**config.mk**
```make
export PLATFORM = asap7
export DESIGN_NAME = ctrl_exposure_timer
export DESIGN_NICKNAME = d
export VERILOG_FILES = /design/src/rtl/ctrl_pkg.sv /design/src/rtl/ctrl_tick_gen.sv /design/src/rtl/ctrl_exposure_timer.sv
export SDC_FILE = /design/constraint.sdc
export NUM_CORES = 1
export LEC_CHECK = 0
export ABC_CLOCK_PERIOD_IN_PS = 400
export BUFFER_PORTS_ARGS = -buffer_cell BUFx4_ASAP7_75t_R
export CORE_AREA = 2.5 2.5 6.6 6.8
export CORNER = WC
export DETAILED_ROUTE_END_ITERATION = 8
export DIE_AREA = 0 0 9.1 9.3
export PLACE_DENSITY = 0.72
export SLEW_MARGIN = 10
export SYNTH_ARGS = -nofsm -noshare
export SYNTH_HDL_FRONTEND = slang
export SYNTH_SLANG_ARGS = --single-unit
```
**constraint.sdc**
```tcl
# times in ps, capacitances in fF
create_clock -name clk -period 400 [get_ports clk]
set_input_delay 40 -clock clk [delete_from_list [all_inputs] [get_ports clk]]
set_output_delay 40 -clock clk [all_outputs]
set_load 1 [all_outputs]
```
**src/rtl/ctrl_pkg.sv**
```systemverilog
// Shared exposure-control definitions: FSM state encoding, exposure
// limits and the exposure clamp helper, also used by the setting counter.
package ctrl_pkg;

  localparam int EX_W       = 5;
  localparam int EX_MIN_DEF = 2;
  localparam int EX_MAX_DEF = 30;

  typedef enum logic [1:0] {
    IDLE   = 2'd0,
    EXPOSE = 2'd1,
    DONE   = 2'd2
  } ex_state_e;

  // Limit a requested exposure length to the legal range [lo, hi].
  function automatic logic [EX_W-1:0] ex_clamp(
    input logic [EX_W-1:0] v,
    input int              lo,
    input int              hi
  );
    if (int'(v) < lo) return EX_W'(lo);
    if (int'(v) > hi) return EX_W'(hi);
    return v;
  endfunction

endpackage

```
**src/rtl/ctrl_tick_gen.sv**
```systemverilog
// Exposure tick prescaler: one-cycle tick every PRESCALE clocks.
// Instantiated only when EX_TIMER_PRESCALE_EN is defined.
module ctrl_tick_gen #(
  parameter int PRESCALE = 4
) (
  input  logic clk,
  input  logic reset,
  input  logic clear,
  output logic tick
);

  localparam int CW = (PRESCALE > 1) ? $clog2(PRESCALE) : 1;
  localparam logic [CW-1:0] LAST = CW'(PRESCALE - 1);

  logic [CW-1:0] cnt_q;
  logic [CW-1:0] cnt_d;

  // Tick on the last cycle of each prescale period.
  always_comb begin
    tick = (cnt_q == LAST);
  end

  // Restart the period on clear so the first tick lands PRESCALE cycles later.
  always_comb begin
    cnt_d = cnt_q + CW'(1);
    if (clear || tick) cnt_d = '0;
  end

  // Prescale counter register.
  always_ff @(posedge clk or posedge reset) begin
    if (reset) cnt_q <= '0;
    else       cnt_q <= cnt_d;
  end

endmodule

```
**src/rtl/ctrl_exposure_timer.sv**
```systemverilog
// Exposure timer: IDLE/EXPOSE/DONE FSM counting a clamped exposure down.
// Define EX_TIMER_PRESCALE_EN to derive ticks from ctrl_tick_gen.
import ctrl_pkg::*;

module ctrl_exposure_timer #(
  parameter int EX_MIN      = EX_MIN_DEF,
  parameter int EX_MAX      = EX_MAX_DEF,
  parameter int EX_PRESCALE = 4
) (
  input  logic            clk,
  input  logic            reset,
  input  logic [EX_W-1:0] ex_init,
  input  logic            ex_start,
  input  logic            ex_abort,
  output logic            ex_busy,
  output logic            ex_done,
  output logic [EX_W-1:0] ex_count
);

  if (EX_MIN < 1 || EX_MIN > EX_MAX ||
      EX_MAX > (1 << EX_W) - 1 || EX_PRESCALE < 1) begin : g_bad_cfg
    $error("ctrl_exposure_timer: illegal parameter set");
  end

  ex_state_e       state_q;
  ex_state_e       state_d;
  logic [EX_W-1:0] count_q;
  logic [EX_W-1:0] count_d;
  logic            start_ok;
  logic            tick;

  // A start is taken only from IDLE, and abort always wins.
  always_comb begin
    start_ok = (state_q == IDLE) && ex_start && !ex_abort;
  end

`ifdef EX_TIMER_PRESCALE_EN
  ctrl_tick_gen #(
    .PRESCALE (EX_PRESCALE)
  ) u_tick_gen (
    .clk   (clk),
    .reset (reset),
    .clear (start_ok),
    .tick  (tick)
  );
`else
  assign tick = 1'b1;
`endif

  // State and remaining-tick registers.
  always_ff @(posedge clk or posedge reset) begin
    if (reset) begin
      state_q <= IDLE;
      count_q <= '0;
    end else begin
      state_q <= state_d;
      count_q <= count_d;
    end
  end

  // Next state: ex_init is captured only on the start edge.
  always_comb begin
    state_d = state_q;
    count_d = count_q;
    case (state_q)
      IDLE: begin
        count_d = '0;
        if (start_ok) begin
          state_d = EXPOSE;
          count_d = ex_clamp(ex_init, EX_MIN, EX_MAX);
        end
      end
      EXPOSE: begin
        if (ex_abort) begin
          state_d = IDLE;
          count_d = '0;
        end else if (tick) begin
          if (count_q <= EX_W'(1)) begin
            state_d = DONE;
            count_d = '0;
          end else begin
            count_d = count_q - EX_W'(1);
          end
        end
      end
      DONE: begin
        state_d = IDLE;
        count_d = '0;
      end
      default: begin
        state_d = IDLE;
        count_d = '0;
      end
    endcase
  end

  // Outputs decode registered state only.
  always_comb begin
    ex_busy  = (state_q == EXPOSE);
    ex_done  = (state_q == DONE);
    ex_count = count_q;
  end

endmodule

```
* After elaboration in Yosys (flattened, before gate mapping) *
Cells that the tools add are included.

cells by class
  $add $sub $neg = 1
  magnitude comparators = 3
  equality and inequality tests = 4
  multiplexer cells = 19
  reduce and logical (&&, ||, !) cells = 5

operators by type and width
  kind                 number
  $mux 5               7
  $pmux 5 s2           1
  $mux 1               7
  $mux 2               3
  $gt 5x5->1 const B   1
  $le 5x1->1 const B   1
  $lt 5x2->1 const B   1
  $sub 5x1->5 const B  1
  $pmux 2 s2           1
  $ne 3x2->1 const B   1
  $eq 2x1->1 const B   1
  $eq 2x2->1 const B   1
  $logic_and 1x1->1    2
  $logic_not 2->1      1
  $ne 2x2->1 const B   1
  $reduce_and 2->1     1
  $logic_not 1->1      1

word-level totals
  flip-flop bits (word level) = 7
  bits of input ports = 9
  output and inout bits = 7
  logic and storage cells = 34

* Depth between registers and ports, before layout *
Gate-level depths: netlist of run 1.

  depth after elaboration = 12
  gate-level depth with buffers = 4

* Least setup slack after synthesis of run 1 *
Ideal clock, no wire load.

  path type = register to register
  start point = register count_q[1], in the netlist ex_count[1]
  end point = register count_q[2], in the netlist ex_count[2]
  setup time = 10.9 ps
  arrival = 275.1 ps
  required time = 389.1 ps
  setup slack = 113.9 ps
  cell stages (with the launch flop) = 5
  path buffers = 1
  clock period less this slack = 286.1 ps
  cell sequence = DFFASRHQNx1 -> AND3x4 -> OR2x2 -> AO32x1 -> BUFx3

on the way
  word-level cells in the longest chain between the ends = 4

RTL lines
  element                                    line                                                  text
  from (decl)                                ctrl_exposure_timer.sv:27                             logic [EX_W-1:0] count_q;
  from (signal assigned)                     ctrl_exposure_timer.sv:57                             count_q <= count_d;
  $sub 5x1->5 or $le 5x1->1 (tied branches)  ctrl_exposure_timer.sv:82, ctrl_exposure_timer.sv:78
  $mux 5 *                                   ctrl_exposure_timer.sv:78                             if (count_q <= EX_W'(1)) begin
  $mux 5 *                                   ctrl_exposure_timer.sv:74                             if (ex_abort) begin
  $pmux 5 s2 *                               ctrl_exposure_timer.sv:65                             case (state_q)
  net count_d[2]                             ctrl_exposure_timer.sv:28                             logic [EX_W-1:0] count_d;

Mark *: on every way through the listed nets, which the timed path passes. The rest lies on a longest branch.
A chain may end at the register's enable or synchronous reset.

* Worst setup path in the final report of run 1 *
  start point = register state_q[0]
  end point = output ex_busy

on the way
  word-level cells in the longest chain between the ends = 1

RTL lines
  element                 line                       text
  from (decl)             ctrl_exposure_timer.sv:25  ex_state_e state_q;
  from (signal assigned)  ctrl_exposure_timer.sv:56  state_q <= state_d;
  $eq 2x1->1              ctrl_exposure_timer.sv:99  ex_busy = (state_q == EXPOSE);
  to (decl)               ctrl_exposure_timer.sv:15  output logic ex_busy,

No other way between the ends.

==> impl_results.rst, run 1 <==
.. list-table::
   :header-rows: 1

   * - Metric
     - Value
   * - Clock network fraction of design power
     - 0.323
   * - Count of distinct cell types in the synthesized netlist
     - 20
   * - Final estimated routing congestion in global placement
     - 0.455
   * - Die X
     - 9.10 um
   * - Peak supply drop
     - 1.16 mV
   * - Synthesis-stage register bit count
     - 7
   * - Number of global-route vias before repair
     - 455
   * - Most common cell after layout, fill and taps aside
     - BUFx4_ASAP7_75t_R
   * - Mean routed wirelength per cell
     - 1.35 um
   * - Fraction of layout cells with a size suffix above 1
     - 0.394
   * - Worst endpoint data arrival time
     - 247 ps
   * - Dpl hpwl
     - 114 um
   * - Sequential fraction of the synthesis area
     - 0.443
   * - Number of sinks handled by clock tree synthesis
     - 7
   * - Maximum fanout count along the critical path
     - 3
   * - CTS tree
     - built
   * - Total of warnings raised by yosys
     - 1
   * - Sw frac
     - 0.312
   * - Part of the power in combinational logic
     - 0.338
   * - Initial DRC count
     - 9
   * - Via count of the routed design
     - 437
   * - Clock skew after layout
     - 2.92 ps
   * - Wire length of the first global-routing pass
     - 217 um
   * - Clock latency of the later-clocked register in the worst-skew pair
     - 53 ps
   * - H-Tree Level Count
     - 1
   * - Max-slew violation count
     - 0
   * - CTS Buf Count
     - 3
   * - Path type of the worst min-delay path
     - in2async
   * - Critical path class
     - reg2out
   * - Kind of capture point of the worst setup path
     - output port
   * - Number of instances in the synthesized netlist
     - 45
   * - Required @ worst endpoint
     - 360 ps
   * - Number of top-level pins
     - 16
   * - Synthesized area per cell
     - 0.133 um2
   * - Final Critical Period
     - 287 ps
   * - Sequential cell area
     - 2.65 um2
   * - Setup repair after global routing missed its margin
     - false
   * - Largest net degree at the start of global routing
     - 8
   * - Clock root buffer
     - BUFx2_ASAP7_75t_R
   * - Total Die Area
     - 84.6 um2
   * - Number of failing setup endpoints in the final timing report
     - 0
   * - Power spent charging and discharging nets
     - 0.0131 mW
   * - Buffers on Ports
     - 15
   * - Critical Path Start Type
     - flop
   * - Fin crit share
     - 0.717
   * - Count of cells along the worst register-to-register path
     - 3
   * - Number of antenna repair diodes
     - 0
   * - Initial core utilization
     - 0.365
   * - Die Y
     - 9.30 um
   * - Number of hold violations in the final report
     - 0
   * - Post-cts resize count
     - 0
   * - Post-synthesis to final-layout area growth
     - 43.8%
   * - Remaining max-slew budget at the tightest pin
     - 0.722
   * - Pwr Total
     - 0.0418 mW
   * - Clk slew on worst S/H paths
     - 23 ps
   * - Count of buffers added by post-CTS timing repair for setup
     - 0
   * - Drt pass-1 iters
     - 2
   * - Slew at the pin closest to its max-slew limit
     - 88.9 ps
   * - Core region area
     - 16.4 um2
   * - DRT antenna net count
     - 0
   * - Internal power
     - 0.0287 mW
   * - Remaining design rule violation count
     - 0
   * - Total global routing overflow
     - 0
   * - Count of standard-cell rows
     - 15
   * - Leakage power total
     - 90.1 nW
   * - # nets final
     - 76
   * - Drt via density
     - 4.55
   * - Hold Buf Count CTS
     - 0
   * - Leading cell types in the layout, fill and taps excluded
     - BUFx4_ASAP7_75t_R, INVx1_ASAP7_75t_R, DFFASRHQNx1_ASAP7_75t_R, TIEHIx1_ASAP7_75t_R
   * - Max Buffers Root-to-Sink
     - 2
   * - Status
     - finished clean
   * - Max-cap check violation count
     - 0
   * - Total GRT Usage
     - 0.0207
   * - Total wire length after detailed routing
     - 130 um
   * - Setup total negative slack
     - 0 ps
   * - Pwr per Cell Area
     - 4860 nW/um2
   * - Total standard cell area after synthesis
     - 5.99 um2
   * - Timing-limited maximum frequency
     - 3480 MHz
   * - Fill cell total of the finished layout
     - 106
   * - Sequential fraction of design power
     - 0.338
   * - Multi-input gate area in the final layout
     - 2.48 um2
## Yosys cell counts
cell	count	area, um2
DFFASRHQNx1_ASAP7_75t_R	7	2.65
AND3x4_ASAP7_75t_R	1	0.204
AND4x1_ASAP7_75t_R	2	0.204
XNOR2x1_ASAP7_75t_R	1	0.175
XNOR2x2_ASAP7_75t_R	1	0.160
NOR2x1_ASAP7_75t_R	2	0.175
INVx1_ASAP7_75t_R	11	0.481
BUFx2_ASAP7_75t_R	1	0.0729
AO21x1_ASAP7_75t_R	1	0.0875
AO32x1_ASAP7_75t_R	4	0.467
OR4x1_ASAP7_75t_R	1	0.102
AO33x2_ASAP7_75t_R	1	0.146
BUFx3_ASAP7_75t_R	3	0.262
OR2x2_ASAP7_75t_R	1	0.0875
AND3x1_ASAP7_75t_R	1	0.0875
NAND2x1_ASAP7_75t_R	2	0.175
AND4x2_ASAP7_75t_R	1	0.117
AND2x2_ASAP7_75t_R	2	0.175
AOI21x1_ASAP7_75t_R	1	0.117
TIEHIx1_ASAP7_75t_R	1	0.0437
## worst paths after layout
path | start | end | slack [ps]
worst min-delay path | reset | ex_count[4] | 14
min in group clk | ex_init[3] | ex_count[3] | 30
worst max register to register | ex_count[3] | ex_count[0] | 120
max in group asynchronous | reset | ex_count[2] | 360
worst max-delay path | state_q[0] | ex_busy | 113
worst min register to register | ex_count[4] | ex_count[4] | 115
## metrics by stage
| stage | util | std cells | hold slack [ps] | setup WS [ps] | instance area (um2) |
|---|---|---|---|---|---|
| 4_1_cts | 0.525 | 96 | 14.0 | 112 | 8.62 |
| 2_1_floorplan | - | 51 | 34.5 | 114 | 6.25 |
| 5_1_grt | 0.525 | 96 | 13.0 | 101 | 8.62 |
| 3_5_place_dp | 0.508 | 92 | 79.4 | 122 | 8.33 |
| 6_report | 0.525 | 96 | 14.2 | 113 | 8.62 |
| 3_3_place_gp | 0.508 | 92 | 79.3 | 124 | 8.33 |
## critical path: stages (launching register included)
cell                     delay, ps
DFFASRHQNx1_ASAP7_75t_R         94
INVx1_ASAP7_75t_R               32
AND2x2_ASAP7_75t_R              34
BUFx4_ASAP7_75t_R               33
## registers in the layout, summed over array words and instances (netlist names)
name / count
ex_count: 5
state_q: 2
## per-layer routing
layer,GRT usage,vias up,routed length [um]
M7,0,-,0
M6,0,0,0
M5,0.00813,0,4
M4,0.0213,6,26
M3,0.0329,28,52
M2,0.0415,223,46
M1,-,180,-
## layout make-up
cell class,count,area share
Multi-Input combinational cell,22,0.288
Tap cell,30,0.102
Inverter,11,0.0558
Sequential cell,7,0.308
Clock buffer,4,0.0338
Tie cell,7,0.0355
Timing Repair Buffer,15,0.178
## power groups by stage
stage	logic, mW	clock network [mW]	registers [mW]
3_3_place_gp	0.0142	0	0.0144
5_1_grt	0.0150	0.0147	0.0143
4_1_cts	0.0143	0.0137	0.0142
6_report	0.0142	0.0135	0.0142
2_1_floorplan	0.0101	0	0.0142
3_5_place_dp	0.0142	0	0.0144
## cell families after synthesis
| family | after synthesis | share of synthesized area |
|---|---|---|
| compound gates | 7 | 0.136 |
| xor+xnor | 2 | 0.0560 |
| buf+inv | 15 | 0.136 |
| flops | 7 | 0.443 |
| other cells | 1 | 0.00730 |
| simple gates | 13 | 0.221 |
No activity file was read; power rests on OpenSTA's default activity.
==> run 2, diff against run 1 <==
- ABC_AREA: not set -> 1
- ABC_CLOCK_PERIOD_IN_PS: 400 -> 300
- CORE_AREA: 2.5 2.5 6.6 6.8 -> not set
- CORE_MARGIN: not set -> 2.5
- CORE_UTILIZATION: not set -> 45
- DIE_AREA: 0 0 9.1 9.3 -> not set
- PLACE_DENSITY: 0.72 -> 0.81
- clock period: 400 -> 300 ps (I/O delays scaled with it)
==> impl_results.rst, run 2 <==
.. list-table::
   :header-rows: 1

   * - Metric
     - Value
   * - Internal power
     - 0.0422 mW (+47%)
   * - Largest net degree at the start of global routing
     - 8 (unchanged)
   * - Maximum fanout count along the critical path
     - 3 (unchanged)
   * - Synth top cells by count
     - NAND2x1_ASAP7_75t_R, DFFASRHQNx1_ASAP7_75t_R, NOR2x1_ASAP7_75t_R, INVx1_ASAP7_75t_R, OAI21x1_ASAP7_75t_R
   * - Most common cell after layout, fill and taps aside
     - BUFx4_ASAP7_75t_R
   * - Proportion of register bits with asynchronous set or reset after synthesis
     - 1.00 (unchanged)
   * - Number of failing setup endpoints in the final timing report
     - 0 (unchanged)
   * - Number of global-route vias before repair
     - 524 (+15%)
   * - Number of sinks handled by clock tree synthesis
     - 7 (unchanged)
   * - Top flip-flop cell by instance count after synthesis
     - DFFASRHQNx1_ASAP7_75t_R
   * - Fin crit share
     - 0.960
   * - Clock root buffer
     - BUFx2_ASAP7_75t_R
   * - Total standard cell area after synthesis
     - 7.54 um2 (+26%)
   * - Mean routed wirelength per cell
     - 1.18 um (-13%)
   * - Sequential fraction of design power
     - 0.297 (-0.041)
   * - Path type of the worst min-delay path
     - in2async
   * - Remaining max-slew budget at the tightest pin
     - 0.729 (+0.00711)
   * - Power spent charging and discharging nets
     - 0.0223 mW (+71%)
   * - Fraction of layout cells with a size suffix above 1
     - 0.444 (+0.0505)
   * - Max-slew violation count
     - 0 (unchanged)
   * - Timing-limited maximum frequency
     - 3470 MHz
   * - Largest register FFs
     - 5 (unchanged)
   * - Final estimated routing congestion in global placement
     - 0.456 (+0.20%)
   * - Slew at the pin closest to its max-slew limit
     - 86.6 ps (-2.27 ps)
   * - Wire length of the first global-routing pass
     - 222 um (+2.3%)
   * - Pwr per Cell Area
     - 6150 nW/um2 (+27%)
   * - Leading post-synthesis cells by cell area
     - DFFASRHQNx1_ASAP7_75t_R, NAND2x1_ASAP7_75t_R, XOR2x2_ASAP7_75t_R
   * - Die Y
     - 9.09 um (-2.2%)
   * - Number of top-level pins
     - 16 (unchanged)
   * - Total wire length after detailed routing
     - 129 um (-0.77%)
   * - Setup repair after global routing missed its margin
     - false
   * - Post-synthesis to final-layout area growth
     - 39.5%
   * - Setup slack of the critical path after layout
     - 12.1 ps (-101 ps)
   * - Initial core utilization
     - 0.492 (+0.127)
   * - Required @ worst endpoint
     - 270 ps (-90 ps)
   * - Clock skew after layout
     - 2.99 ps (+0.0726 ps)
   * - Max Buffers Root-to-Sink
     - 2 (unchanged)
   * - Clock latency of the later-clocked register in the worst-skew pair
     - 54 ps (about the same)
   * - Number of antenna repair diodes
     - 0 (unchanged)
   * - Kind of capture point of the worst setup path
     - output port
   * - Sequential cell area
     - 2.65 um2 (unchanged)
   * - # nets final
     - 91 (+20%)
   * - Dpl hpwl
     - 121 um (+5.7%)
   * - Total of warnings raised by yosys
     - 1 (unchanged)
   * - Final Critical Period
     - 288 ps
   * - Core region area
     - 15.3 um2 (-6.7%)
   * - CTS tree
     - built
   * - Setup crit start
     - ex_count[0]
   * - Library cell with the highest instance count after synthesis
     - NAND2x1_ASAP7_75t_R
   * - Hold Buf Count CTS
     - 0 (unchanged)
   * - Part of the power in combinational logic
     - 0.427 (+0.089)
   * - Synthesized area per cell
     - 0.137 um2 (+2.9%)
   * - Count of standard-cell rows
     - 14 (-1)
   * - Number of hold violations in the final report
     - 0 (unchanged)
   * - Initial DRC count
     - 9 (unchanged)
   * - Clock network fraction of design power
     - 0.276 (-0.047)
   * - Number of instances in the synthesized netlist
     - 55 (+22%)
   * - Via count of the routed design
     - 471 (+7.8%)
   * - Critical path class
     - reg2out
   * - Total GRT Usage
     - 0.0226 (+0.00182)
   * - Count of cells along the worst register-to-register path
     - 4 (+1)
   * - Die X
     - 9.09 um (about the same)
   * - Worst setup path end
     - ex_count[0]
   * - Count of buffers added by post-CTS timing repair for setup
     - 0 (unchanged)
   * - Setup total negative slack
     - 0 ps (unchanged)
   * - Post-cts resize count
     - 0 (unchanged)
   * - Status
     - finished clean
   * - Largest area contributor in the synthesized netlist
     - DFFASRHQNx1_ASAP7_75t_R
   * - Leakage power total
     - 122 nW (+35%)
   * - DRT antenna net count
     - 0 (unchanged)
   * - Critical Path Start Type
     - flop
   * - Remaining design rule violation count
     - 0 (unchanged)
   * - Setup slack, reg-to-reg
     - 17 ps (-103 ps)
   * - H-Tree Level Count
     - 1 (unchanged)
   * - Post-Place Worst Slack
     - 17.3 ps (-105 ps)
   * - Count of distinct cell types in the synthesized netlist
     - 17 (-15%)
   * - Crit Reg-Reg Startpoint
     - ex_count[1]
   * - Total Die Area
     - 82.7 um2 (-2.3%)
   * - Sequence of cells on the critical path
     - BUFx2 > INVx1 > BUFx4
   * - Slowest stage delay, CP
     - 107 ps (+13 ps)
   * - Sequential fraction of the synthesis area
     - 0.352 (-0.0908)
   * - CTS Buf Count
     - 3 (unchanged)
   * - Total global routing overflow
     - 0 (unchanged)
   * - Clk slew on worst S/H paths
     - 22 ps (about the same)
   * - Buffers on Ports
     - 15 (unchanged)
   * - Max-cap check violation count
     - 0 (unchanged)
   * - FF-to-FF End
     - state_q[1]
   * - Multi-input gate area in the final layout
     - 4.40 um2 (+78%)
   * - Synthesis-stage register bit count
     - 7 (unchanged)
   * - Max stage delay cell, worst path
     - DFFASRHQNx1_ASAP7_75t_R
   * - Fill cell total of the finished layout
     - 90 (-15%)
   * - Drt via density
     - 4.32 (-5.1%)
   * - Peak supply drop
     - 1.76 mV (+51%)
   * - Leading cell types in the layout, fill and taps excluded
     - BUFx4_ASAP7_75t_R, NAND2x1_ASAP7_75t_R, NOR2x1_ASAP7_75t_R, DFFASRHQNx1_ASAP7_75t_R, TIEHIx1_ASAP7_75t_R
   * - Sw frac
     - 0.345 (+0.0326)
   * - Drt pass-1 iters
     - 2 (unchanged)
   * - Top-area cell type share of the netlist area
     - 0.352 (-0.0908)
   * - Worst endpoint data arrival time
     - 258 ps (+11 ps)
-- run 2: worst min-delay path by stage --
stage               slack [ps]  startpoint          end  depth (start not counted)
finish                       4       reset  ex_count[0]                          2
global route                 4       reset  ex_count[0]                          2
CTS                          4       reset  ex_count[0]                          2
detailed placement          68       reset  ex_count[0]                          2
global placement            67       reset   state_q[0]                          2
floorplan                   25       reset  ex_count[0]                          1
-- run 2: final cells by class --
type,count,share of cell area
tap,28,0.0777
multi-input combinational,38,0.419
sequential,7,0.252
timing repair buffer,16,0.153
clock buffer,4,0.0277
inverter,9,0.0416
tie,7,0.0291
-- run 2: power groups by stage --
stage               sequential [mW]  clock, mW  combinational, mW
floorplan                    0.0195          0             0.0196
global placement             0.0195          0             0.0277
detailed placement           0.0195          0             0.0277
CTS                          0.0192     0.0180             0.0281
global route                 0.0193     0.0189             0.0291
finish                       0.0192     0.0178             0.0276
-- run 2: routing by layer --
| metal | GRT usage | wire length (um) | vias up |
|---|---|---|---|
| M5 | 0.0227 | 15 | 0 |
| M7 | 0 | 0 | - |
| M3 | 0.0398 | 56 | 22 |
| M6 | 0 | 0 | 0 |
| M1 | - | - | 208 |
| M2 | 0.0350 | 40 | 231 |
| M4 | 0.0153 | 17 | 10 |
-- run 2: cells by family after synthesis --
family / count (synthesis) / share of synthesized area
DFF: 7 / 0.352
buffers and inverters: 9 / 0.0580
xor gates and xnor gates: 4 / 0.0851
and+or+nand+nor: 28 / 0.410
other: 1 / 0.00580
AOI/OAI and AO/OA: 6 / 0.0890
-- run 2: metrics by stage --
stage	instances	power, mW	cell area [um2]	util	hold WS (ps)
2_1_floorplan	61	0.0392	7.80	-	24.5
3_3_place_gp	105	0.0472	10.2	0.668	67.1
3_5_place_dp	105	0.0472	10.2	0.668	68.1
4_1_cts	109	0.0652	10.5	0.687	3.76
5_1_grt	109	0.0673	10.5	0.687	4.02
6_report	109	0.0646	10.5	0.687	3.53
-- run 2: worst max-delay path, delay by kind of cell, from the launching register on --
kind     cells  cell delay [ps]
buf+inv      3               97
flops        1              107
==> run 3, diff against run 2 <==
- ABC_CLOCK_PERIOD_IN_PS: 300 -> 294
- clock period: 300 -> 294 ps (I/O delays scaled with it)
==> impl_results.rst, run 3 (same netlist as run 2, synthesis figures left out) <==
.. list-table::
   :header-rows: 1

   * - Metric
     - Value
   * - Status
     - finished clean
   * - CTS tree
     - built
   * - Number of top-level pins
     - 16 (unchanged)
   * - Fin crit share
     - 0.985
   * - Count of cells along the worst register-to-register path
     - 4 (unchanged)
   * - # nets final
     - 92 (+1.1%)
   * - Largest register FFs
     - 5 (unchanged)
   * - Final Critical Period
     - 290 ps
   * - Maximum fanout count along the critical path
     - 5 (+2)
   * - Mean routed wirelength per cell
     - 1.22 um (+2.9%)
   * - Final Non-Filler Cells
     - 110 (+0.92%)
   * - Drt via density
     - 4.39 (+1.6%)
   * - CTS Buf Count
     - 3 (unchanged)
   * - Crit Reg-Reg Startpoint
     - ex_count[1]
   * - Remaining max-slew budget at the tightest pin
     - 0.724 (-0.00553)
   * - Clk slew on worst S/H paths
     - 22 ps (about the same)
   * - Sw frac
     - 0.347 (+0.00183)
   * - Length of routed M3 wiring
     - 55 um (-1.8%)
   * - Leakage power total
     - 124 nW (+1.5%)
   * - Max-cap check violation count
     - 0 (unchanged)
   * - Core region area
     - 15.3 um2 (unchanged)
   * - Number of global-route vias before repair
     - 508 (-3.1%)
   * - Timing-limited maximum frequency
     - 3450 MHz
   * - Fraction of layout cells with a size suffix above 1
     - 0.451 (+0.00678)
   * - Worst endpoint data arrival time
     - 314 ps (+56 ps)
   * - Most common cell after layout, fill and taps aside
     - BUFx4_ASAP7_75t_R
   * - DP Area
     - 10.2 um2 (unchanged)
   * - Setup slack, reg-to-reg
     - 4 ps (-12 ps)
   * - Wire length of the first global-routing pass
     - 216 um (-2.7%)
   * - Dpl hpwl
     - 125 um (+3.9%)
   * - Number of antenna repair diodes
     - 0 (unchanged)
   * - Path type of the worst min-delay path
     - in2async
   * - Slowest stage delay, CP
     - 116 ps (+10 ps)
   * - Die Y
     - 9.09 um (unchanged)
   * - Top Layer Used
     - M5
   * - Max stage delay cell, worst path
     - DFFASRHQNx1_ASAP7_75t_R
   * - Via count of the routed design
     - 483 (+2.5%)
   * - Initial core utilization
     - 0.492 (unchanged)
   * - Clock skew after layout
     - 2.90 ps (-0.0872 ps)
   * - Clock network fraction of design power
     - 0.277 (about the same)
   * - Internal power
     - 0.0434 mW (+2.8%)
   * - Max-slew violation count
     - 0 (unchanged)
   * - H-Tree Level Count
     - 1 (unchanged)
   * - Slew at the pin closest to its max-slew limit
     - 88.4 ps (+1.77 ps)
   * - Pwr per Cell Area
     - 6290 nW/um2 (+2.3%)
   * - Power spent charging and discharging nets
     - 0.0231 mW (+3.7%)
   * - Post-layout util
     - 0.692 (+0.00571)
   * - Clock latency of the later-clocked register in the worst-skew pair
     - 54 ps (about the same)
   * - Total global routing overflow
     - 0 (unchanged)
   * - Clock root buffer
     - BUFx2_ASAP7_75t_R
   * - Sequence of cells on the critical path
     - NAND2x1 > OR2x6 > NAND2x2 > AND2x4
   * - Total wire length after detailed routing
     - 134 um (+3.9%)
   * - Critical path class
     - reg2reg
   * - Leading cell types in the layout, fill and taps excluded
     - BUFx4_ASAP7_75t_R, NAND2x1_ASAP7_75t_R, NOR2x1_ASAP7_75t_R, DFFASRHQNx1_ASAP7_75t_R, TIEHIx1_ASAP7_75t_R
   * - Count of standard-cell rows
     - 14 (unchanged)
   * - Die X
     - 9.09 um (unchanged)
   * - Setup total negative slack
     - 0 ps (unchanged)
   * - Peak supply drop
     - 1.90 mV (+7.8%)
   * - Sequential fraction of design power
     - 0.292 (-0.005)
   * - Buffers on Ports
     - 15 (unchanged)
   * - Max Buffers Root-to-Sink
     - 2 (unchanged)
   * - Final instance area
     - 10.6 um2 (+0.83%)
   * - Required @ worst endpoint
     - 319 ps (+49 ps)
   * - Post-synthesis to final-layout area growth
     - 40.6%
   * - Critical Path Start Type
     - flop
   * - Number of sinks handled by clock tree synthesis
     - 7 (unchanged)
   * - Fill cell total of the finished layout
     - 93 (+3.3%)
   * - Initial DRC count
     - 7 (-2)
   * - Total Die Area
     - 82.7 um2 (unchanged)
   * - Post-Place Worst Slack
     - 11.1 ps (-6.17 ps)
   * - Largest net degree at the start of global routing
     - 8 (unchanged)
   * - WHS
     - 2.53 ps (-1.00 ps)
   * - M2 Wirelength
     - 44 um (+10%)
   * - Number of hold violations in the final report
     - 0 (unchanged)
   * - Remaining design rule violation count
     - 0 (unchanged)
   * - Setup slack of the critical path after layout
     - 4.43 ps (-7.71 ps)
   * - Total GRT Usage
     - 0.0227 (+0.000175)
   * - DRT antenna net count
     - 0 (unchanged)
   * - Final estimated routing congestion in global placement
     - 0.458 (+0.31%)
   * - Number of failing setup endpoints in the final timing report
     - 0 (unchanged)
   * - Part of the power in combinational logic
     - 0.431 (+0.004)
   * - FF-to-FF End
     - state_q[1]
   * - Pwr Total
     - 0.0666 mW (+3.1%)
   * - Number of placed instances, taps included
     - 105 (unchanged)
   * - Routed length on M4
     - 15 um (-12%)
   * - Drt pass-1 iters
     - 2 (unchanged)
   * - Kind of capture point of the worst setup path
     - flop
[run 3: changes by cell type in the layout (fill, tap and decap cells not counted), sizes merged]
cell / previous run / this run
BUF: 20 / 21
[run 3: power by group through the flow]
stage | Sequential, mW | Clock, mW | Combinational, mW
after detailed placement | 0.0199 | 0 | 0.0284
after global placement | 0.0199 | 0 | 0.0283
final | 0.0195 | 0.0184 | 0.0287
after CTS | 0.0196 | 0.0187 | 0.0286
after floorplan | 0.0199 | 0 | 0.0200
after global routing | 0.0196 | 0.0200 | 0.0303
[run 3: final cells by class]
class	count	area (um2)	share of cell area
clock buffers	4	0.292	0.0275
inverters	9	0.437	0.0413
multi-input cells	38	4.40	0.415
flip-flops and latches	7	2.65	0.250
well taps	28	0.816	0.0770
tie cells	7	0.306	0.0289
repair buffers	17	1.69	0.160
[run 3: critical path: cells and delay by family (launching register included)]
kind | cells | cell delay, ps
simple gates | 4 | 142
flops | 1 | 116
[run 3: timing repair]
action / 4_1_cts / 5_1_grt
setup buffers: 0 / 1
setup endpoints to repair: 0 / 2
hold buffers: 0 / 0
resized for setup: 0 / 0
endpoints found under the hold margin: 0 / 0
[run 3: worst max path at each step]
stage,start,end,slack (ps),cells after the start
2_1_floorplan,ex_count[1],state_q[1],20,4
3_3_place_gp,ex_count[1],state_q[1],16,4
4_1_cts,ex_count[0],ex_count[0],3,3
5_1_grt,ex_count[1],state_q[1],-5,4
3_5_place_dp,ex_count[1],state_q[1],11,4
6_report,ex_count[1],state_q[1],4,4
[run 3: metal layers]
metal	vias to the layer above	GRT usage
M6	0	0
M5	0	0.0284
M1	210	-
M3	23	0.0391
M4	14	0.0122
M2	236	0.0346
M7	-	0
